Note: the PDK is modified. The flow below ran on IHP SG13G2 with a modified .lib file, in which the cells' delays, pin capacitances and power were randomly rescaled. The results are therefore not those of the original IHP SG13G2. The other PDK files (.lef, .gds, wire RC) are unchanged.

**src/rtl/seq_serializer.sv**
```systemverilog
// Parallel-to-serial converter, MSB first, with back-to-back streaming.
// Optional even-parity trailer cycle is enabled by defining SER_PARITY_EN.
module seq_serializer #(
    parameter int WIDTH = 24
) (
    input  logic             clk,
    input  logic             rst,
    input  logic             load_valid,
    input  logic [WIDTH-1:0] load_data,
    output logic             load_ready,
    output logic             din,
    output logic             dout_valid,
    output logic             done
);

    localparam int CW = $clog2(WIDTH);

    typedef enum logic [1:0] {
        IDLE,
        SHIFT
`ifdef SER_PARITY_EN
        , PARITY
`endif
    } state_t;

    state_t           state_q;
    logic [WIDTH-1:0] shreg_q;
    logic [CW-1:0]    cnt_q;
    logic             din_q;
    logic             dout_valid_q;
    logic             done_q;
    logic             load_ready_q;
`ifdef SER_PARITY_EN
    logic             par_q;
`endif

    assign load_ready = load_ready_q;
    assign din        = din_q;
    assign dout_valid = dout_valid_q;
    assign done       = done_q;

    // All outputs are registered and computed for the cycle that follows each edge;
    // shreg_q[WIDTH-1] always holds the bit currently on din during SHIFT.
    always_ff @(posedge clk) begin
        if (rst) begin
            state_q      <= IDLE;
            shreg_q      <= '0;
            cnt_q        <= '0;
            din_q        <= 1'b0;
            dout_valid_q <= 1'b0;
            done_q       <= 1'b0;
            load_ready_q <= 1'b1;
`ifdef SER_PARITY_EN
            par_q        <= 1'b0;
`endif
        end else if (load_valid && load_ready_q) begin
            state_q      <= SHIFT;
            shreg_q      <= load_data;
            cnt_q        <= CW'(WIDTH - 1);
            din_q        <= load_data[WIDTH-1];
            dout_valid_q <= 1'b1;
            done_q       <= 1'b0;
            load_ready_q <= 1'b0;
`ifdef SER_PARITY_EN
            par_q        <= ^load_data;
`endif
        end else begin
            case (state_q)
                SHIFT: begin
                    if (cnt_q != '0) begin
                        shreg_q      <= shreg_q << 1;
                        cnt_q        <= cnt_q - CW'(1);
                        din_q        <= shreg_q[WIDTH-2];
                        dout_valid_q <= 1'b1;
`ifdef SER_PARITY_EN
                        done_q       <= 1'b0;
                        load_ready_q <= 1'b0;
`else
                        done_q       <= (cnt_q == CW'(1));
                        load_ready_q <= (cnt_q == CW'(1));
`endif
                    end else begin
`ifdef SER_PARITY_EN
                        state_q      <= PARITY;
                        din_q        <= par_q;
                        dout_valid_q <= 1'b1;
                        done_q       <= 1'b1;
                        load_ready_q <= 1'b1;
`else
                        state_q      <= IDLE;
                        din_q        <= 1'b0;
                        dout_valid_q <= 1'b0;
                        done_q       <= 1'b0;
                        load_ready_q <= 1'b1;
`endif
                    end
                end
                default: begin
                    state_q      <= IDLE;
                    din_q        <= 1'b0;
                    dout_valid_q <= 1'b0;
                    done_q       <= 1'b0;
                    load_ready_q <= 1'b1;
                end
            endcase
        end
    end

endmodule

```
**config.mk**
```make
export PLATFORM = ihp-sg13g2
export DESIGN_NAME = seq_serializer
export DESIGN_NICKNAME = d
export VERILOG_FILES = /design/src/rtl/seq_serializer.sv
export SDC_FILE = /design/constraint.sdc
export NUM_CORES = 1
export LEC_CHECK = 0
export ABC_CLOCK_PERIOD_IN_PS = 900
export BUFFER_PORTS_ARGS = -buffer_cell sg13g2_buf_1
export CAP_MARGIN = 30
export CORE_ASPECT_RATIO = 1.1
export CORE_UTILIZATION = 51
export CTS_BUF_LIST = sg13g2_buf_4 sg13g2_buf_8 sg13g2_buf_16
export DETAILED_ROUTE_END_ITERATION = 10
export GPL_ROUTABILITY_DRIVEN = 0
export HOLD_SLACK_MARGIN = 0.05
export LIB_FILES = /design/modified/sg13g2_stdcell_typ_1p20V_25C.lib
export PLACE_DENSITY = 0.77
export SETUP_SLACK_MARGIN = 0.05
export SLEW_MARGIN = 20
export SYNTH_ARGS = -nofsm -noshare
export SYNTH_HDL_FRONTEND = slang
export SYNTH_SLANG_ARGS = --single-unit
```
**constraint.sdc**
```tcl
create_clock -name clk -period 0.9 [get_ports clk]
set_clock_uncertainty 0.15 [all_clocks]
set_input_delay 0.18 -clock clk [delete_from_list [all_inputs] [get_ports clk]]
set_output_delay 0.18 -clock clk [all_outputs]
set_load 0.1 [all_outputs]
```
**ihp-sg13g2_excerpts/config.mk**
```make
# Excerpt of ihp-sg13g2/config.mk
# The design's config.mk overrides what is set with ?=.
export DONT_USE_CELLS += \
sg13g2_lgcp_1 \
sg13g2_sighold \
sg13g2_slgcp_1 \
sg13g2_dfrbp_2
export IO_PLACER_V ?= Metal2
export IO_PLACER_H ?= Metal3
export MIN_ROUTING_LAYER    ?= Metal2
export MAX_ROUTING_LAYER    ?= Metal5
```
**ihp-sg13g2_excerpts/tech.lef**
```lef
# Excerpt of ihp-sg13g2/lef/sg13g2_tech.lef
LAYER Metal2
  TYPE ROUTING ;
  DIRECTION VERTICAL ;
  PITCH 0.48 ;
  WIDTH 0.20 ;
END Metal2
LAYER Metal3
  TYPE ROUTING ;
  DIRECTION HORIZONTAL ;
  PITCH 0.42 ;
  WIDTH 0.20 ;
END Metal3
LAYER Metal4
  TYPE ROUTING ;
  DIRECTION VERTICAL ;
  PITCH 0.48 ;
  WIDTH 0.20 ;
END Metal4
LAYER Metal5
  TYPE ROUTING ;
  DIRECTION HORIZONTAL ;
  PITCH 0.42 ;
  WIDTH 0.20 ;
END Metal5
# Excerpt of ihp-sg13g2/lef/sg13g2_stdcell.lef
SITE CoreSite
  CLASS CORE ;
  SIZE 0.48 BY 3.78 ;
END CoreSite
```
**ihp-sg13g2_excerpts/setRC.tcl**
```tcl
# Excerpt of ihp-sg13g2/setRC.tcl
# kohm/um and pF/um, for estimates until the routed wires are extracted.
set_layer_rc -layer Metal2 -resistance 2.53519E-03 -capacitance 1.69121E-04
set_layer_rc -layer Metal3 -resistance 1.54329E-03 -capacitance 1.82832E-04
set_layer_rc -layer Metal4 -resistance 6.31424E-04 -capacitance 1.66454E-04
set_layer_rc -layer Metal5 -resistance 6.84051E-04 -capacitance 8.57431E-05
set_wire_rc -signal -resistance 2.07259E-03 -capacitance 1.73072E-04
set_wire_rc -clock -resistance 2.48603E-03 -capacitance 1.44812E-04
```
**ihp-sg13g2_excerpts/modified/cells.lib**
```liberty
/* modified .lib: these are not the original PDK's values */
/* Excerpt of the modified library that the flow read. It holds, for a selection of cell families,
   the type with the most total area after synthesis of the first run. Some cells of the worst setup
   path after layout of the first run are included. Some of that path's arcs have their delay table,
   with only the index points near the path's slews and loads. Further tables are examples, with
   their first few index points only. Everything else is left out. */
/* /design/modified/sg13g2_stdcell_typ_1p20V_25C.lib (modified) */
library (sg13g2_stdcell_typ_1p20V_25C) {
  delay_model : table_lookup;
  capacitive_load_unit (1,pf);
  leakage_power_unit : "1pW";
  time_unit : "1ns";
  voltage_unit : "1V";
  nom_voltage : 1.2;
  power_lut_template (POWER_7x7ds1) {
    variable_1 : input_transition_time;
    variable_2 : total_output_net_capacitance;
  }
  lu_table_template (TIMING_DELAY_7x7ds1) {
    variable_1 : input_net_transition;
    variable_2 : total_output_net_capacitance;
  }
  power_lut_template (passive_POWER_7x1ds1) {
    variable_1 : input_transition_time;
  }
  cell (sg13g2_a21oi_1) {
    area : 9.072;
    cell_leakage_power : 171.716;
    pin (Y) {
      direction : "output";
      function : "!((A1*A2)+B1)";
      timing () {
        related_pin : "A1";
        timing_sense : negative_unate;
        timing_type : combinational;
        cell_rise (TIMING_DELAY_7x7ds1) {
          index_1 ("0.0186, 0.0966, 0.174");
          index_2 ("0.001, 0.0234, 0.039");
          values ( \
            "0.0286152, 0.109009, 0.163929", \
            "0.0443152, 0.128809, 0.183988", \
            "0.0529093, 0.145456, 0.201337" \
          );
        }
      }
    }
    pin (A1) {
      direction : "input";
      capacitance : 0.00316462;
    }
    pin (A2) {
      direction : "input";
      capacitance : 0.00320196;
    }
    pin (B1) {
      direction : "input";
      capacitance : 0.0030222;
    }
  }
  cell (sg13g2_and2_1) {
    area : 9.072;
    cell_leakage_power : 202.287;
    pin (X) {
      direction : "output";
      function : "(A*B)";
      timing () {
        related_pin : "A";
        timing_sense : positive_unate;
        timing_type : combinational;
        cell_rise (TIMING_DELAY_7x7ds1) {
          index_1 ("0.0186, 0.0966");
          index_2 ("0.001, 0.0234, 0.039");
          values ( \
            "0.0464082, 0.0945574, 0.125149", \
            "0.068941, 0.117772, 0.14831" \
          );
        }
      }
    }
    pin (A) {
      direction : "input";
      capacitance : 0.00244086;
    }
    pin (B) {
      direction : "input";
      capacitance : 0.00243468;
    }
  }
  cell (sg13g2_buf_2) {
    area : 9.072;
    pin (X) {
      direction : "output";
      function : "A";
      timing () {
        related_pin : "A";
        timing_sense : positive_unate;
        timing_type : combinational;
        cell_rise (TIMING_DELAY_7x7ds1) {
          index_1 ("0.0186, 0.0966");
          index_2 ("0.001, 0.0468, 0.078");
          values ( \
            "0.0571897, 0.128726, 0.173366", \
            "0.0953786, 0.168017, 0.212609" \
          );
        }
        cell_fall (TIMING_DELAY_7x7ds1) {
          index_1 ("0.0186, 0.0966, 0.174");
          index_2 ("0.001, 0.0468, 0.078");
          values ( \
            "0.0622687, 0.125019, 0.16086", \
            "0.0992753, 0.163352, 0.199279", \
            "0.123606, 0.189625, 0.225709" \
          );
        }
      }
    }
    pin (A) {
      direction : "input";
      capacitance : 0.0024883;
    }
  }
  cell (sg13g2_buf_8) {
    area : 23.5872;
    cell_leakage_power : 969.766;
    pin (X) {
      direction : "output";
      function : "A";
    }
    pin (A) {
      direction : "input";
      capacitance : 0.00813749;
    }
  }
  cell (sg13g2_dfrbpq_1) {
    area : 48.9888;
    cell_leakage_power : 1220.13;
    pin (Q) {
      direction : "output";
      function : "IQ";
    }
    pin (CLK) {
      direction : "input";
      capacitance : 0.00282507;
      internal_power () {
        rise_power (passive_POWER_7x1ds1) {
          index_1 ("0.0186, 0.0966, 0.174");
          values ( \
            "0.0141399, 0.0136454, 0.0136792" \
          );
        }
      }
    }
    pin (D) {
      direction : "input";
      capacitance : 0.00144801;
    }
    pin (RESET_B) {
      direction : "input";
      capacitance : 0.00518839;
    }
    ff (IQ,IQN) {
      clear : "RESET_B'";
      clocked_on : "CLK";
      next_state : "D";
    }
  }
  cell (sg13g2_dfrbpq_2) {
    area : 50.8032;
    pin (Q) {
      direction : "output";
      function : "IQ";
      timing () {
        related_pin : "CLK";
        timing_sense : non_unate;
        timing_type : rising_edge;
        cell_fall (TIMING_DELAY_7x7ds1) {
          index_1 ("0.0186, 0.0966");
          index_2 ("0.001, 0.0468");
          values ( \
            "0.153452, 0.210835", \
            "0.188023, 0.24534" \
          );
        }
      }
    }
    pin (CLK) {
      direction : "input";
      capacitance : 0.00283464;
    }
    pin (D) {
      direction : "input";
      capacitance : 0.00145175;
    }
    pin (RESET_B) {
      direction : "input";
      capacitance : 0.00523333;
    }
    ff (IQ,IQN) {
      clear : "RESET_B'";
      clocked_on : "CLK";
      next_state : "D";
    }
  }
  cell (sg13g2_inv_1) {
    area : 5.4432;
    cell_leakage_power : 113.406;
    pin (Y) {
      direction : "output";
      function : "!(A)";
      timing () {
        related_pin : "A";
        timing_sense : negative_unate;
        timing_type : combinational;
        cell_rise (TIMING_DELAY_7x7ds1) {
          index_1 ("0.0186, 0.0966");
          index_2 ("0.001, 0.0234, 0.039");
          values ( \
            "0.013984, 0.0577299, 0.0871332", \
            "0.0270867, 0.0866177, 0.117193" \
          );
        }
      }
    }
    pin (A) {
      direction : "input";
      capacitance : 0.00309685;
    }
  }
  cell (sg13g2_nand2_2) {
    area : 10.8864;
    pin (Y) {
      direction : "output";
      function : "!(A*B)";
      timing () {
        related_pin : "B";
        timing_sense : negative_unate;
        timing_type : combinational;
        cell_fall (TIMING_DELAY_7x7ds1) {
          index_1 ("0.0186, 0.0966, 0.174");
          index_2 ("0.001, 0.0468, 0.078");
          values ( \
            "0.0207947, 0.0825747, 0.1238", \
            "0.0355604, 0.105495, 0.147164", \
            "0.0438503, 0.125056, 0.168613" \
          );
        }
      }
    }
    pin (A) {
      direction : "input";
      capacitance : 0.00436146;
    }
    pin (B) {
      direction : "input";
      capacitance : 0.00445624;
    }
  }
  cell (sg13g2_nand3b_1) {
    area : 12.7008;
    cell_leakage_power : 279.81;
    pin (Y) {
      direction : "output";
      function : "!(!A_N*B*C)";
    }
    pin (A_N) {
      direction : "input";
      capacitance : 0.0017336;
    }
    pin (B) {
      direction : "input";
      capacitance : 0.00231901;
    }
    pin (C) {
      direction : "input";
      capacitance : 0.00233208;
    }
  }
  cell (sg13g2_nor3_2) {
    area : 16.3296;
    pin (Y) {
      direction : "output";
      function : "!(A+B+C)";
      timing () {
        related_pin : "A";
        timing_sense : negative_unate;
        timing_type : combinational;
        cell_rise (TIMING_DELAY_7x7ds1) {
          index_1 ("0.0186, 0.0966");
          index_2 ("0.001, 0.0468");
          values ( \
            "0.0600455, 0.236081", \
            "0.0816057, 0.259609" \
          );
        }
      }
    }
    pin (A) {
      direction : "input";
      capacitance : 0.00633566;
    }
    pin (B) {
      direction : "input";
      capacitance : 0.00632698;
    }
    pin (C) {
      direction : "input";
      capacitance : 0.00612904;
    }
  }
  cell (sg13g2_nor4_1) {
    area : 10.8864;
    cell_leakage_power : 210.497;
    pin (Y) {
      direction : "output";
      function : "!(A+B+C+D)";
      internal_power () {
        related_pin : "D";
        rise_power (POWER_7x7ds1) {
          index_1 ("0.0186, 0.0966, 0.174");
          index_2 ("0.001, 0.0234, 0.039");
          values ( \
            "0.00437452, 0.00474706, 0.00473285", \
            "0.00416937, 0.00446636, 0.00450358", \
            "0.00429182, 0.00438299, 0.00442429" \
          );
        }
      }
    }
    pin (A) {
      direction : "input";
      capacitance : 0.00328543;
    }
    pin (B) {
      direction : "input";
      capacitance : 0.0033033;
    }
    pin (C) {
      direction : "input";
      capacitance : 0.00326956;
    }
    pin (D) {
      direction : "input";
      capacitance : 0.00311585;
    }
  }
  cell (sg13g2_nor4_2) {
    area : 21.7728;
    pin (Y) {
      direction : "output";
      function : "!(A+B+C+D)";
      timing () {
        related_pin : "D";
        timing_sense : negative_unate;
        timing_type : combinational;
        cell_fall (TIMING_DELAY_7x7ds1) {
          index_1 ("0.0966, 0.174");
          index_2 ("0.001, 0.0468");
          values ( \
            "0.0406617, 0.105736", \
            "0.0512839, 0.135915" \
          );
        }
      }
    }
    pin (A) {
      direction : "input";
      capacitance : 0.00633477;
    }
    pin (B) {
      direction : "input";
      capacitance : 0.00628888;
    }
    pin (C) {
      direction : "input";
      capacitance : 0.00623927;
    }
    pin (D) {
      direction : "input";
      capacitance : 0.00608737;
    }
  }
  cell (sg13g2_o21ai_1) {
    area : 9.072;
    cell_leakage_power : 331.797;
    pin (Y) {
      direction : "output";
      function : "!((A1+A2)*B1)";
      timing () {
        related_pin : "A1";
        timing_sense : negative_unate;
        timing_type : combinational;
        cell_rise (TIMING_DELAY_7x7ds1) {
          index_1 ("0.0186, 0.0966");
          index_2 ("0.001, 0.0234, 0.039");
          values ( \
            "0.0427786, 0.143121, 0.21183", \
            "0.0610229, 0.16386, 0.23275" \
          );
        }
      }
      internal_power () {
        related_pin : "B1";
        rise_power (POWER_7x7ds1) {
          index_1 ("0.0186, 0.0966");
          index_2 ("0.001, 0.0234, 0.039");
          values ( \
            "0.00231303, 0.00301445, 0.00300404", \
            "0.00210356, 0.00269209, 0.00274531" \
          );
        }
      }
    }
    pin (A1) {
      direction : "input";
      capacitance : 0.00310183;
    }
    pin (A2) {
      direction : "input";
      capacitance : 0.00307335;
    }
    pin (B1) {
      direction : "input";
      capacitance : 0.00295286;
    }
  }
  cell (sg13g2_or3_1) {
    area : 12.7008;
    cell_leakage_power : 212.146;
    pin (X) {
      direction : "output";
      function : "(A+B+C)";
      timing () {
        related_pin : "A";
        timing_sense : positive_unate;
        timing_type : combinational;
        cell_rise (TIMING_DELAY_7x7ds1) {
          index_1 ("0.0186, 0.0966, 0.174");
          index_2 ("0.001, 0.0234");
          values ( \
            "0.0471262, 0.0965038", \
            "0.0769727, 0.126638", \
            "0.0972645, 0.147727" \
          );
        }
      }
    }
    pin (A) {
      direction : "input";
      capacitance : 0.00264611;
    }
    pin (B) {
      direction : "input";
      capacitance : 0.00257818;
    }
    pin (C) {
      direction : "input";
      capacitance : 0.00245114;
    }
  }
  cell (sg13g2_tiehi) {
    area : 7.2576;
    cell_leakage_power : 129.487;
    pin (L_HI) {
      direction : "output";
      function : "1";
    }
  }
}
```
# results with the modified .lib
After elaboration in Yosys (flattened, before gate mapping)
Cells that the tools add are included.
{ "word_totals": {"regBits": 33} }
{ "op_classes": {"n_bitwise": 2, "addsub": 1, "eq_ne": 2, "muxes": 18, "reduce_logical": 8} }
{ "ops": {"columns": ["operator", "count"], "rows": [
  ["2-to-1 mux 23 bit", 3],
  ["2-to-1 mux 5 bit", 3],
  ["2-to-1 mux 1 bit", 12],
  ["== test 5 x 1 -> 1 bit, second input constant", 1],
  ["nonzero test 5 bit", 1],
  ["subtractor 5 x 1 -> 5 bit, second input constant", 1],
  ["AND reduction 2 bit", 2],
  ["nonzero test 2 bit", 2],
  ["OR reduction 4 bit", 1],
  ["!= test 3 bit, second input constant", 1],
  ["inverter 1 bit", 2],
  ["OR reduction 2 bit", 1],
  ["logical AND 1 bit", 1]
]} }

Logic depth before layout (Yosys ltp)
Gate-level depths: netlist of the first run.
{ "logic_depth": {"ltp_word": 4, "mapped_depth": 6, "ltp_nobuf": 4} }

Least setup slack after synthesis of the first run
No wires, ideal clock.
{ "synth_path": {"path_kind": "register to register", "from": "register load_ready_q, in the netlist load_ready", "to": "register shreg_q[1]", "path_buffers": 3, "arrival_ns": 0.934, "synth_period_minus_slack_ns": 1.209, "required_time_ns": 0.626, "setup_slack_ns": -0.309, "path_stages_with_launch": 7, "cell_sequence": "dfrbpq_1 > and2_1 > buf_2 > buf_8 > buf_4 > nor4_1 > nor4_1"} }
{ "synth_via": {"elab_chain_cells": 3, "elab_cells_between_ends": 5, "classes_between": "mux (1); reduce/logical (4)"} }
{ "synth_rtl": {"columns": ["element", "line", "text"], "rows": [
  ["from (decl)", "32", "logic load_ready_q;"],
  ["from (signal assigned)", "80", "load_ready_q <= (cnt_q == CW'(1));"],
  ["logical AND 1 bit (*)", "56", "end else if (load_valid && load_ready_q) begin"],
  ["nonzero test 2 bit (no source line)", null, null],
  ["AND reduction 2 bit (no source line)", null, null],
  ["to (signal assigned)", "58", "shreg_q <= load_data;"],
  ["to (signal assigned)", "71", "shreg_q <= shreg_q << 1;"],
  ["to (decl)", "27", "logic [WIDTH-1:0] shreg_q;"]
]} }
Mark *: on every way between the ends. The rest lies on a longest branch, timed or not.
A chain may end at the register's enable or synchronous reset.

Worst setup path after layout of the first run
{ "layout_path": {"from": "register cnt_q[2]", "to": "register shreg_q[10]"} }
{ "layout_via": {"elab_chain_cells": 3} }
{ "layout_rtl": {"columns": ["element", "line", "text"], "rows": [
  ["from (decl)", "28", "logic [CW-1:0] cnt_q;"],
  ["from (signal assigned)", "59", "cnt_q <= CW'(WIDTH - 1);"],
  ["from (signal assigned)", "72", "cnt_q <= cnt_q - CW'(1);"],
  ["nonzero test 5 bit", "70", "if (cnt_q != '0) begin"],
  ["nonzero test 2 bit (no source line)", null, null],
  ["AND reduction 2 bit (no source line)", null, null]
]} }
Every way passes these cells.

The excerpt's cells in the synthesized netlist of the first run
{ "synth_cells_by_type": {"columns": ["cell_type", "count", "area_um2"], "rows": [
  ["dfrbpq_1", 33, 1616.6],
  ["nor4_1", 45, 489.9],
  ["o21ai_1", 26, 235.9],
  ["or3_1", 16, 203.2],
  ["buf_8", 4, 94.3],
  ["a21oi_1", 10, 90.7],
  ["nand3b_1", 6, 76.2],
  ["buf_2", 8, 72.6],
  ["and2_1", 3, 27.2],
  ["nor4_2", 1, 21.8],
  ["nor3_2", 1, 16.3],
  ["inv_1", 2, 10.9],
  ["tiehi", 1, 7.3],
  ["other types (11)", 54, 468.1],
  ["all cells", 210, 3431.0]
]} }

Slew, load and delay along the final worst setup path of the first run
Extracted parasitics: loads include the wires, and delays are computed at the effective capacitance, not at the whole load.
{ "layout_launch": {"path_kind": "register to register", "launch_clock_arrival_ns": 0.2314} }
{ "layout_arcs": {"columns": ["cell_type", "arc", "edges", "input_wire_delay_ns", "in_slew_ns", "load_pF", "arc_delay_ns"], "rows": [
  ["dfrbpq_2", "CLK to Q", "rise to fall", 0.0000, 0.0428, 0.0100, 0.1754],
  ["nor3_2", "A to Y", "fall to rise", 0.0000, 0.0267, 0.0096, 0.0956],
  ["buf_2", "A to X", "rise to rise", 0.0001, 0.0813, 0.0096, 0.1015],
  ["nand2_2", "B to Y", "rise to fall", 0.0001, 0.0338, 0.0314, 0.0652],
  ["buf_2", "A to X", "fall to fall", 0.0005, 0.0702, 0.0186, 0.1111],
  ["nor3_1", "C to Y", "fall to rise", 0.0002, 0.0422, 0.0109, 0.1304],
  ["nor4_2", "D to Y", "rise to fall", 0.0001, 0.1454, 0.0070, 0.0574]
]} }
{ "layout_path_end": {"arrival_ns": 0.9691, "required_time_ns": 0.8756, "setup_slack_ns": -0.0935} }

# results with the modified .lib
==> results of run 1 <==
[logic make-up (layout without fill, tap and decap cells)]
group           Yosys count  after routing  synth area share
buf+inv                  27            136            0.0814
simple gates            112            112             0.346
flops                    33             33             0.471
compound gates           37             37            0.0994
other cells               1             33           0.00212
[layout make-up]
type / instances / area, sq um / area share
clock buffer: 9 / 131 / 0.0227
clock inverter: 7 / 38.1 / 0.00661
inverter: 2 / 10.9 / 0.00189
multi-input combinational: 149 / 1960 / 0.340
sequential: 33 / 1630 / 0.282
tie: 33 / 240 / 0.0415
timing repair buffer: 118 / 1760 / 0.306
[flip-flops by register name (all words and copies together), names as in the netlist]
signal      cells
shreg_q        23
state_q         1
load_ready      1
din             1
cnt_q           5
dout_valid      1
done            1
[per-layer routing]
layer,up-vias,GRT usage,share of wire
Metal2,1066,0.224,0.52
Metal5,-,0,0
Metal1,1073,-,-
Metal4,0,0,0.12
Metal3,175,0.115,0.36
[cells in the final DEF (no fill, tap or decap), types with 3 or more instances in the layout]
master                 n
sg13g2_nor3_1          9
sg13g2_nor2_1          3
sg13g2_dfrbpq_2        6
sg13g2_buf_4          13
sg13g2_o21ai_1        26
sg13g2_buf_1          43
sg13g2_buf_8          24
sg13g2_dlygate4sd3_1  25
sg13g2_buf_2          16
sg13g2_a21oi_1        10
sg13g2_or3_1          16
sg13g2_tiehi          33
sg13g2_nand2_1         4
sg13g2_nor4_1         16
sg13g2_nand3b_1        6
sg13g2_nor3_2         14
sg13g2_nor4_2         30
sg13g2_dfrbpq_1       27
sg13g2_inv_1           9
sg13g2_buf_16          6
[power breakdown]
part           internal (mW)  total, mW  switching (mW)
registers               2.80       2.90           0.104
clock network          0.749       1.14           0.395
logic                   1.06       1.63           0.577
total                   4.60       5.68            1.08
[what timing repair did]
item                                   in CTS  in global routing
endpoints found under the hold margin      25                  2
hold buffers                               24                  1
setup buffers                               6                  5
setup endpoints to repair                  35                 37
gates resized for setup                    27                 70
gates cloned                                0                  0
pin swaps                                   9                 20
[worst max-delay path by stage]
| stage | endpoint | slack (ps) | cells past startpoint |
|---|---|---|---|
| 6_report | shreg_q[10]$_SDFFE_PP0P_ | -90 | 6 |
| 3_5_place_dp | shreg_q[10]$_SDFFE_PP0P_ | -160 | 6 |
| 4_1_cts | shreg_q[5]$_SDFFE_PP0P_ | -50 | 5 |
| 3_3_place_gp | shreg_q[21]$_SDFFE_PP0P_ | -150 | 6 |
| 2_1_floorplan | shreg_q[17]$_SDFFE_PP0P_ | -110 | 5 |
| 5_1_grt | shreg_q[10]$_SDFFE_PP0P_ | -140 | 6 |
[critical path, stage by stage (launching register included)]
cell             delay (ps)
sg13g2_dfrbpq_2         180
sg13g2_nor3_2           100
sg13g2_buf_2            100
sg13g2_nand2_2           70
sg13g2_buf_2            110
sg13g2_nor3_1           130
sg13g2_nor4_2            60
==> flow_results.xml, run 1 <==
<?xml version="1.0" encoding="UTF-8"?>
<metrics>
  <group name="setup_path">
    <metric name="startpoint_type" unit="">register</metric>
    <metric name="worst-setup-path-type" unit="">register to register</metric>
    <metric name="timing.critical_path.to_type" unit="">register</metric>
    <metric name="worstSetupStartpoint" unit="">cnt_q[2]$_SDFFE_PP0P_</metric>
    <metric name="critPathMaxFanout" unit="">4</metric>
    <metric name="r2r_start" unit="">cnt_q[2]$_SDFFE_PP0P_</metric>
    <metric name="reg2reg_depth" unit="">6</metric>
    <metric name="worstPathArrival" unit="ps">970</metric>
    <metric name="worst-endpoint-required" unit="ps">880</metric>
    <metric name="regToRegEndpoint" unit="">shreg_q[10]$_SDFFE_PP0P_</metric>
    <metric name="rrSetupSlack" unit="ps">-90</metric>
  </group>
  <group name="cts">
    <metric name="cts.clk_slew.worst_paths" unit="ps">40</metric>
    <metric name="cts_inserted_buffers" unit="">9</metric>
    <metric name="clock_latency_on_the_worst_skew_pair" unit="ps">230</metric>
    <metric name="h_tree_lvls" unit="">3</metric>
    <metric name="cts_tree" unit="">built</metric>
    <metric name="cts-root-buf" unit="">sg13g2_buf_4</metric>
    <metric name="clkSinkCount" unit="">33</metric>
    <metric name="cts_max_path_buffers" unit="">2</metric>
  </group>
  <group name="die">
    <metric name="fp.dieArea" unit="sq um">13700</metric>
    <metric name="floorplan.core_area" unit="sq um">6470</metric>
    <metric name="initial_core_util" unit="">0.531</metric>
    <metric name="floorplan.io_pins" unit="">31</metric>
    <metric name="num_rows" unit="">22</metric>
    <metric name="y_dimension_of_the_die" unit="um">121</metric>
    <metric name="tapcell.inserted" unit="">0</metric>
    <metric name="floorplan.die.width" unit="um">113</metric>
  </group>
  <group name="synthesis">
    <metric name="yosysTopAreaCellShare" unit="">0.471</metric>
    <metric name="synth_flop_cell" unit="">sg13g2_dfrbpq_1</metric>
    <metric name="synth_most_common_cell" unit="">sg13g2_nor4_1</metric>
    <metric name="synthDistinctLibCells" unit="">24</metric>
    <metric name="post_synth_main_area_contributors" unit="">sg13g2_dfrbpq_1 (47%), sg13g2_nor4_1 (14%), sg13g2_o21ai_1 (6.9%)</metric>
    <metric name="synth_area_leader_cell" unit="">sg13g2_dfrbpq_1</metric>
    <metric name="post_synth_instance_area" unit="sq um">3430</metric>
    <metric name="synth_sequential_area_ratio" unit="">0.471</metric>
    <metric name="netlist_top_cells_count" unit="">sg13g2_nor4_1 (45), sg13g2_dfrbpq_1 (33), sg13g2_o21ai_1 (26)</metric>
    <metric name="postSynthRegisterBits" unit="">33</metric>
    <metric name="yosysWarnings" unit="">1</metric>
    <metric name="synthCells" unit="">210</metric>
    <metric name="syn_area_per_cell" unit="sq um">16.3</metric>
  </group>
  <group name="final_layout">
    <metric name="final-instance-count-excl-fill" unit="">351</metric>
    <metric name="nFillCells" unit="">170</metric>
    <metric name="final_layout_size_suffix_gt1_frac" unit="">0.328</metric>
    <metric name="num_antenna_cells" unit="">0</metric>
    <metric name="synthToLayoutAreaGrowth" unit="%">68.1</metric>
    <metric name="post-route-util" unit="">0.892</metric>
    <metric name="fin_area" unit="sq um">5770</metric>
    <metric name="finish.net_count" unit="">373</metric>
  </group>
  <group name="pwr">
    <metric name="finalPower" unit="mW">5.68</metric>
    <metric name="power.ir.vdd_worst" unit="V">0.00769</metric>
    <metric name="power_density" unit="nW/um^2">985</metric>
    <metric name="power.static_leakage" unit="nW">204</metric>
  </group>
  <group name="detailed_routing">
    <metric name="detail_route.wirelength.metal2" unit="mm">5.45</metric>
    <metric name="number_of_vias_in_the_routed_layout" unit="">2314</metric>
    <metric name="drtPass1Iterations" unit="">4</metric>
    <metric name="detailedRoute.firstIterationViolations" unit="">205</metric>
    <metric name="route.antenna.remaining_nets" unit="">0</metric>
    <metric name="metal4WireLength" unit="mm">1.20</metric>
    <metric name="drt-wirelength-per-cell" unit="um">29.6</metric>
    <metric name="dr_wl_metal3" unit="mm">3.73</metric>
    <metric name="vias_per_cell" unit="">6.59</metric>
    <metric name="totalWireLength" unit="mm">10.4</metric>
    <metric name="drcViolationCount" unit="">0</metric>
  </group>
  <group name="timing">
    <metric name="worst_slew_pin_slew" unit="ps">203</metric>
    <metric name="rsz0062_at_grt" unit="">yes</metric>
    <metric name="drv_fanout" unit="">0</metric>
    <metric name="report.final.hold_viol_count" unit="">0</metric>
    <metric name="finalMaxSlewViolations" unit="">0</metric>
    <metric name="min_period" unit="ps">993</metric>
    <metric name="fmaxAchievable" unit="GHz">1.01</metric>
    <metric name="fin_worst_hold_slack" unit="ps">35.8</metric>
    <metric name="final-setup-viol-count" unit="">25</metric>
    <metric name="finalWorstSetupSlack" unit="ps">-93.5</metric>
    <metric name="slew-limit-headroom" unit="">0.919</metric>
    <metric name="layout_worst_path_cycle_share" unit="">1.10</metric>
    <metric name="fin_setup_tns" unit="ps">-1340</metric>
  </group>
  <group name="placed_design">
    <metric name="dp_worst_setup_slack" unit="ps">-163</metric>
    <metric name="dp.cells" unit="">301</metric>
    <metric name="hpwlAfterDp" unit="mm">5.09</metric>
    <metric name="place_area" unit="sq um">4300</metric>
    <metric name="io_buffers" unit="">30</metric>
  </group>
  <group name="global_route">
    <metric name="first_global_vias" unit="">2044</metric>
    <metric name="grt_pass1_wl" unit="mm">12.1</metric>
    <metric name="grt_antenna_before_repair" unit="">0</metric>
    <metric name="grt_util_all_layers" unit="">0.0812</metric>
    <metric name="grt.overflow.total" unit="">0</metric>
    <metric name="grt_start_max_net_pins" unit="">9</metric>
  </group>
  <group name="min_path">
    <metric name="worstHoldStart" unit="">rst</metric>
    <metric name="hold-path-endpoint" unit="">shreg_q[13]$_SDFFE_PP0P_</metric>
    <metric name="hold_path_class" unit="">input pin to register</metric>
    <metric name="worst_hold_path.num_cells" unit="">2</metric>
  </group>
  <group name="run_status">
    <metric name="failed_checks" unit="">negative setup slack</metric>
    <metric name="run_status" unit="">finished, violations left</metric>
  </group>
  <group name="run">
    <metric name="maxCapViolCount" unit="">0</metric>
  </group>
</metrics>
Power figures use the tool's default switching activity.
==> run 2: changes to the inputs <==
CELL_PAD_IN_SITES_DETAIL_PLACEMENT = 1   (was default)
CELL_PAD_IN_SITES_GLOBAL_PLACEMENT = 1   (was default)
CORE_UTILIZATION = 41   (was 51)
PLACE_DENSITY = default   (was 0.77)
PLACE_DENSITY_LB_ADDON = 0.1   (was default)
# results with the modified .lib
==> run 2 against run 1 <==
Net effect:
- highest routed layer is now Metal5
- via count is 0.13% lower
- global-route usage increased by 0.69 points
- power grew 2.2%
- critical path type unchanged
- count of clock-buffer cells in the layout stayed put
- first-iteration DRC count rose by 0.98%
- register-to-register slack worse by 60 ps
- largest cell class unchanged
- sequential share of layout area decreased by 0.48 points
- the run still ends with negative setup slack unresolved
- maximum frequency is 5.7% lower
==> flow_results.xml, run 2 (synthesis results as in run 1) <==
<?xml version="1.0" encoding="UTF-8"?>
<metrics>
  <group name="cts">
    <metric name="clock_latency_on_the_worst_skew_pair" unit="ps">240</metric>
    <metric name="h_tree_lvls" unit="">3</metric>
    <metric name="hold_buffers" unit="">25</metric>
    <metric name="cts_inserted_buffers" unit="">9</metric>
    <metric name="clkSinkCount" unit="">33</metric>
    <metric name="cts_max_path_buffers" unit="">2</metric>
    <metric name="cts.clk_slew.worst_paths" unit="ps">50</metric>
    <metric name="cts_tree" unit="">built</metric>
    <metric name="cts-root-buf" unit="">sg13g2_buf_4</metric>
  </group>
  <group name="setup_path">
    <metric name="rrSetupSlack" unit="ps">-150</metric>
    <metric name="r2r_start" unit="">cnt_q[4]$_SDFFE_PP0P_</metric>
    <metric name="worst-endpoint-required" unit="ps">850</metric>
    <metric name="timing.critical_path.to_type" unit="">register</metric>
    <metric name="regToRegEndpoint" unit="">shreg_q[1]$_SDFFE_PP0P_</metric>
    <metric name="worstPathArrival" unit="ps">1000</metric>
    <metric name="worst-setup-path-type" unit="">register to register</metric>
    <metric name="startpoint_type" unit="">register</metric>
    <metric name="reg2reg_depth" unit="">6</metric>
    <metric name="critPathMaxFanout" unit="">6</metric>
  </group>
  <group name="global_route">
    <metric name="groute.layer.metal4.usage" unit="">0.00197</metric>
    <metric name="first_global_vias" unit="">2296</metric>
    <metric name="metal3_usage" unit="">0.118</metric>
    <metric name="grt_antenna_before_repair" unit="">0</metric>
    <metric name="metal2_usage" unit="">0.244</metric>
    <metric name="grt_util_all_layers" unit="">0.0881</metric>
    <metric name="grt_start_max_net_pins" unit="">9</metric>
    <metric name="grt_pass1_wl" unit="mm">15.7</metric>
    <metric name="grt-busiest-layer" unit="">Metal2</metric>
    <metric name="grt.overflow.total" unit="">0</metric>
  </group>
  <group name="timing">
    <metric name="finalWorstSetupSlack" unit="ps">-154</metric>
    <metric name="finalMaxSlewViolations" unit="">0</metric>
    <metric name="rsz0062_at_grt" unit="">yes</metric>
    <metric name="layout_worst_path_cycle_share" unit="">1.17</metric>
    <metric name="fin_worst_hold_slack" unit="ps">33.0</metric>
    <metric name="final-setup-viol-count" unit="">28</metric>
    <metric name="drv_fanout" unit="">0</metric>
    <metric name="fmaxAchievable" unit="GHz">0.949</metric>
    <metric name="min_period" unit="ps">1050</metric>
    <metric name="fin_setup_tns" unit="ps">-2040</metric>
    <metric name="report.final.hold_viol_count" unit="">0</metric>
    <metric name="slew-limit-headroom" unit="">0.900</metric>
    <metric name="worst_slew_pin_slew" unit="ps">252</metric>
  </group>
  <group name="detailed_routing">
    <metric name="route.antenna.remaining_nets" unit="">0</metric>
    <metric name="drtPass1Iterations" unit="">4</metric>
    <metric name="drt-wirelength-per-cell" unit="um">30.5</metric>
    <metric name="metal4WireLength" unit="um">387</metric>
    <metric name="detailedRoute.firstIterationViolations" unit="">207</metric>
    <metric name="drcViolationCount" unit="">0</metric>
    <metric name="detail_route.wirelength.metal2" unit="mm">6.59</metric>
    <metric name="totalWireLength" unit="mm">11.0</metric>
    <metric name="vias_per_cell" unit="">6.38</metric>
    <metric name="number_of_vias_in_the_routed_layout" unit="">2311</metric>
    <metric name="dr_wl_metal3" unit="mm">4.04</metric>
  </group>
  <group name="run">
    <metric name="maxCapViolCount" unit="">0</metric>
  </group>
  <group name="placed_design">
    <metric name="place_area" unit="sq um">4340</metric>
    <metric name="io_buffers" unit="">30</metric>
    <metric name="dp_worst_setup_slack" unit="ps">-237</metric>
    <metric name="dp.cells" unit="">307</metric>
    <metric name="hpwlAfterDp" unit="mm">5.89</metric>
  </group>
  <group name="final_layout">
    <metric name="most-common-layout-cells" unit="">sg13g2_buf_1 (53), sg13g2_tiehi (33), sg13g2_o21ai_1 (26), sg13g2_dfrbpq_1 (26)</metric>
    <metric name="final-instance-count-excl-fill" unit="">362</metric>
    <metric name="finish.net_count" unit="">384</metric>
    <metric name="reg_top3" unit="">shreg_q: 23 flops, cnt_q: 5 flops</metric>
    <metric name="num_antenna_cells" unit="">0</metric>
    <metric name="synthToLayoutAreaGrowth" unit="%">71.1</metric>
    <metric name="post-route-util" unit="">0.715</metric>
    <metric name="final_layout_size_suffix_gt1_frac" unit="">0.340</metric>
    <metric name="fin_area" unit="sq um">5870</metric>
    <metric name="final_common_cell" unit="">sg13g2_buf_1</metric>
    <metric name="flip_flop_count_of_the_largest_register_all_copies_and_words_added" unit="">23</metric>
    <metric name="largest-register" unit="">shreg_q</metric>
  </group>
  <group name="pwr">
    <metric name="power.ir.vdd_worst" unit="V">0.0175</metric>
    <metric name="finalPower" unit="mW">5.80</metric>
    <metric name="power_density" unit="nW/um^2">989</metric>
    <metric name="power.static_leakage" unit="nW">314</metric>
  </group>
  <group name="min_path">
    <metric name="worst_hold_path.num_cells" unit="">2</metric>
    <metric name="hold_path_class" unit="">input pin to register</metric>
    <metric name="hold-path-endpoint" unit="">shreg_q[11]$_SDFFE_PP0P_</metric>
    <metric name="worstHoldStart" unit="">rst</metric>
  </group>
  <group name="run_status">
    <metric name="run_status" unit="">finished, violations left</metric>
    <metric name="failed_checks" unit="">negative setup slack</metric>
  </group>
  <group name="die">
    <metric name="floorplan.io_pins" unit="">31</metric>
    <metric name="num_rows" unit="">25</metric>
    <metric name="floorplan.die.width" unit="um">122</metric>
    <metric name="fp.dieArea" unit="sq um">16000</metric>
    <metric name="tapcell.inserted" unit="">0</metric>
    <metric name="floorplan.core_area" unit="sq um">8210</metric>
    <metric name="y_dimension_of_the_die" unit="um">131</metric>
    <metric name="initial_core_util" unit="">0.418</metric>
  </group>
</metrics>
-- run 2: cell types whose count changed in the layout (fill, tap and decap cells not counted), moves of 2 or more --
cell | before | now
sg13g2_nor4_2 | 30 | 25
sg13g2_nor2_1 | 3 | 1
sg13g2_nor2_2 | 1 | 3
sg13g2_buf_8 | 24 | 22
sg13g2_buf_2 | 16 | 18
sg13g2_nor3_1 | 9 | 1
sg13g2_nor3_2 | 14 | 22
sg13g2_nor4_1 | 16 | 21
sg13g2_buf_1 | 43 | 53
-- run 2: worst max-delay path by stage --
stage / from / to / slack, ps / cells past startpoint
after detailed placement: load_valid / shreg_q[16]$_SDFFE_PP0P_ / -240 / 7
after global routing: load_ready$_SDFF_PP1_ / shreg_q[1]$_SDFFE_PP0P_ / -200 / 6
final: cnt_q[4]$_SDFFE_PP0P_ / shreg_q[1]$_SDFFE_PP0P_ / -150 / 6
after CTS: load_ready$_SDFF_PP1_ / load_ready / -90 / 3
after global placement: load_valid / shreg_q[20]$_SDFFE_PP0P_ / -150 / 7
after floorplan: load_ready$_SDFF_PP1_ / shreg_q[17]$_SDFFE_PP0P_ / -110 / 5
-- run 2: routing by layer --
layer | vias up | share of wire
Metal2 | 1144 | 0.60
Metal4 | 2 | 0.035
Metal1 | 1093 | -
Metal3 | 72 | 0.37
Metal5 | - | 0.00063
-- run 2: what timing repair did --
action / 4_1_cts / 5_1_grt
setup buffers: 12 / 4
gates resized for setup: 76 / 31
hold endpoints to repair: 25 / 1
endpoints found under the setup margin: 37 / 36
pin swaps: 17 / 5
gates cloned: 0 / 0
-- run 2: cell type report --
type                       count  area (sq um)
clock inverter                 7          38.1
timing repair buffer         129          1850
clock buffer                   9           131
inverter                       2          10.9
multi-input combinational    149          1970
fill                         492          2340
sequential                    33          1630
tie                           33           240
-- run 2: power breakdown --
part	internal [mW]	switching, mW
combinational	1.12	0.597
clock	0.750	0.429
sequential	2.79	0.109
total	4.67	1.13
-- run 2: critical path: stages (launching register included) --
cell and delay, ps:
sg13g2_dfrbpq_1 180, sg13g2_nor3_2 100, sg13g2_and2_2 150, sg13g2_buf_8 110
sg13g2_buf_8 70, sg13g2_nor4_2 30, sg13g2_nor4_1 130
==> run 3: changes to the inputs <==
ABC_CLOCK_PERIOD_IN_PS = 1100   (was 900)
CORE_UTILIZATION = 30   (was 41)
SLEW_MARGIN = 0   (was 20)
clock period = 1.1 ns   (was 0.9 ns; I/O delays follow)
# results with the modified .lib
==> run 3 against run 2 <==
Net effect:
- non-clock buffer count fell by 29
- via count fell by 18%
- critical endpoint is now shreg_q[17]$_SDFFE_PP0P_
- hold slack improved by 24 ps
- wire length fell by 29%
- first-iteration DRC count fell by 45%
- highest routed layer is now Metal4
- the run now ends clean
- critical path type unchanged
- maximum frequency rose by 6.8%
- global-route usage fell by 3.3 points
==> flow_results.xml, run 3 (synthesis results as in run 1) <==
<?xml version="1.0" encoding="UTF-8"?>
<metrics>
  <group name="run">
    <metric name="maxCapViolCount" unit="">0</metric>
  </group>
  <group name="detailed_routing">
    <metric name="vias_per_cell" unit="">5.72</metric>
    <metric name="totalWireLength" unit="mm">7.82</metric>
    <metric name="number_of_vias_in_the_routed_layout" unit="">1904</metric>
    <metric name="drtPass1Iterations" unit="">4</metric>
    <metric name="drt-wirelength-per-cell" unit="um">23.5</metric>
    <metric name="drcViolationCount" unit="">0</metric>
    <metric name="route.antenna.remaining_nets" unit="">0</metric>
    <metric name="detailedRoute.firstIterationViolations" unit="">113</metric>
  </group>
  <group name="pwr">
    <metric name="power.static_leakage" unit="nW">845</metric>
    <metric name="power_density" unit="nW/um^2">871</metric>
    <metric name="power.ir.vdd_worst" unit="V">0.00682</metric>
    <metric name="finalPower" unit="mW">4.15</metric>
  </group>
  <group name="global_route">
    <metric name="first_global_vias" unit="">2097</metric>
    <metric name="grt_util_all_layers" unit="">0.0555</metric>
    <metric name="grt.overflow.total" unit="">0</metric>
    <metric name="grt_start_max_net_pins" unit="">9</metric>
    <metric name="grt_antenna_before_repair" unit="">0</metric>
    <metric name="grt_pass1_wl" unit="mm">12.8</metric>
  </group>
  <group name="setup_path">
    <metric name="worst-endpoint-required" unit="ps">1050</metric>
    <metric name="worstPathArrival" unit="ps">930</metric>
    <metric name="worst-setup-path-type" unit="">register to register</metric>
    <metric name="startpoint_type" unit="">register</metric>
    <metric name="critPathMaxFanout" unit="">5</metric>
    <metric name="timing.critical_path.to_type" unit="">register</metric>
  </group>
  <group name="timing">
    <metric name="fmaxAchievable" unit="GHz">1.01</metric>
    <metric name="fin_setup_tns" unit="ps">0</metric>
    <metric name="final-setup-viol-count" unit="">0</metric>
    <metric name="finalMaxSlewViolations" unit="">0</metric>
    <metric name="slew-limit-headroom" unit="">0.912</metric>
    <metric name="report.final.hold_viol_count" unit="">0</metric>
    <metric name="rsz0062_at_grt" unit="">yes</metric>
    <metric name="drv_fanout" unit="">0</metric>
    <metric name="worst_slew_pin_slew" unit="ps">220</metric>
    <metric name="min_period" unit="ps">987</metric>
    <metric name="layout_worst_path_cycle_share" unit="">0.897</metric>
  </group>
  <group name="die">
    <metric name="floorplan.io_pins" unit="">31</metric>
    <metric name="y_dimension_of_the_die" unit="um">147</metric>
    <metric name="floorplan.core_area" unit="sq um">11100</metric>
    <metric name="num_rows" unit="">29</metric>
    <metric name="floorplan.die.width" unit="um">137</metric>
    <metric name="tapcell.inserted" unit="">0</metric>
    <metric name="fp.dieArea" unit="sq um">20200</metric>
    <metric name="initial_core_util" unit="">0.309</metric>
  </group>
  <group name="cts">
    <metric name="cts_tree" unit="">built</metric>
    <metric name="cts_inserted_buffers" unit="">9</metric>
    <metric name="clock_latency_on_the_worst_skew_pair" unit="ps">230</metric>
    <metric name="h_tree_lvls" unit="">3</metric>
    <metric name="cts-root-buf" unit="">sg13g2_buf_4</metric>
    <metric name="clkSinkCount" unit="">33</metric>
    <metric name="cts.clk_slew.worst_paths" unit="ps">40</metric>
    <metric name="cts_max_path_buffers" unit="">2</metric>
  </group>
  <group name="final_layout">
    <metric name="most-common-layout-cells" unit="">sg13g2_nor4_1 (43), sg13g2_buf_1 (42), sg13g2_tiehi (33), sg13g2_dfrbpq_1 (30), sg13g2_o21ai_1 (26)</metric>
    <metric name="reg_top3" unit="">shreg_q: 23 flops, cnt_q: 5 flops</metric>
    <metric name="final-instance-count-excl-fill" unit="">333</metric>
    <metric name="post-route-util" unit="">0.429</metric>
    <metric name="largest-register" unit="">shreg_q</metric>
    <metric name="num_antenna_cells" unit="">0</metric>
    <metric name="finish.net_count" unit="">355</metric>
    <metric name="final_layout_size_suffix_gt1_frac" unit="">0.153</metric>
    <metric name="final_common_cell" unit="">sg13g2_nor4_1</metric>
    <metric name="synthToLayoutAreaGrowth" unit="%">38.9</metric>
    <metric name="flip_flop_count_of_the_largest_register_all_copies_and_words_added" unit="">23</metric>
  </group>
  <group name="placed_design">
    <metric name="dp.cells" unit="">290</metric>
    <metric name="hpwlAfterDp" unit="mm">5.83</metric>
    <metric name="io_buffers" unit="">30</metric>
  </group>
  <group name="min_path">
    <metric name="hold_path_class" unit="">input pin to register</metric>
  </group>
  <group name="run_status">
    <metric name="run_status" unit="">finished, final reports clean</metric>
  </group>
</metrics>
## run 3: changes by cell type in the layout (fill, tap and decap cells not counted), moves of 7 or more
cell / before / now
sg13g2_nor4_1: 21 / 43
sg13g2_nor4_2: 25 / 3
sg13g2_buf_1: 53 / 42
sg13g2_nor3_1: 1 / 22
sg13g2_buf_8: 22 / 9
sg13g2_nor3_2: 22 / 1
sg13g2_buf_16: 7 / 0
## run 3: final cells by class
type                    count  area, sq um
clock buffers               9          131
fillers                   808         6340
tie cells                  33          240
inverters                   2         10.9
flip-flops and latches     33         1620
clock inverters             7         38.1
repair buffers            100         1170
multi-input cells         149         1550
## run 3: stage by stage
step / instance area (sq um) / worst slack, ps / hold slack, ps
after CTS: 4700 / 48.2 / 61.7
after detailed placement: 4120 / -29.2 / 96.7
after global placement: 4120 / -5.75 / 93.4
final: 4760 / 113 / 56.9
after floorplan: 3670 / 50.2 / 81.0
after global routing: 4760 / 48.9 / 60.3
## run 3: final timing paths
check                        startpoint                       end  slack (ps)  cells after the start
hold / removal                      rst   shreg_q[0]$_SDFFE_PP0P_          60                      3
hold reg to reg   load_ready$_SDFF_PP1_     cnt_q[3]$_SDFFE_PP0P_         110                      1
setup / recovery  cnt_q[4]$_SDFFE_PP0P_  shreg_q[17]$_SDFFE_PP0P_         110                      5
setup reg to reg  cnt_q[4]$_SDFFE_PP0P_  shreg_q[17]$_SDFFE_PP0P_         110                      5
## run 3: repair_timing
item / 4_1_cts / 5_1_grt
resized for setup: 1 / 12
pin swaps: 0 / 3
hold buffers: 25 / 0
endpoints found under the hold margin: 25 / 0
setup buffers: 0 / 2
setup endpoints to repair: 1 / 20
## run 3: report_power, final
group | internal, mW | switching, mW
clock network | 0.613 | 0.329
registers | 2.28 | 0.0636
logic | 0.533 | 0.329
## run 3: routing by layer
| metal | track usage | routed length, um | share of wire | up-vias |
|---|---|---|---|---|
| Metal5 | 0 | 0 | 0 | - |
| Metal4 | 0 | 85 | 0.011 | 0 |
| Metal3 | 0.0847 | 3390 | 0.43 | 12 |
| Metal2 | 0.146 | 4350 | 0.56 | 862 |
| Metal1 | - | - | - | 1030 |
## run 3: critical path: stages (launching register included)
cell and delay, ps:
sg13g2_dfrbpq_2 190, sg13g2_nor3_2 110, sg13g2_and2_2 120, sg13g2_buf_2 120, sg13g2_nor4_1 40, sg13g2_nor4_1 130
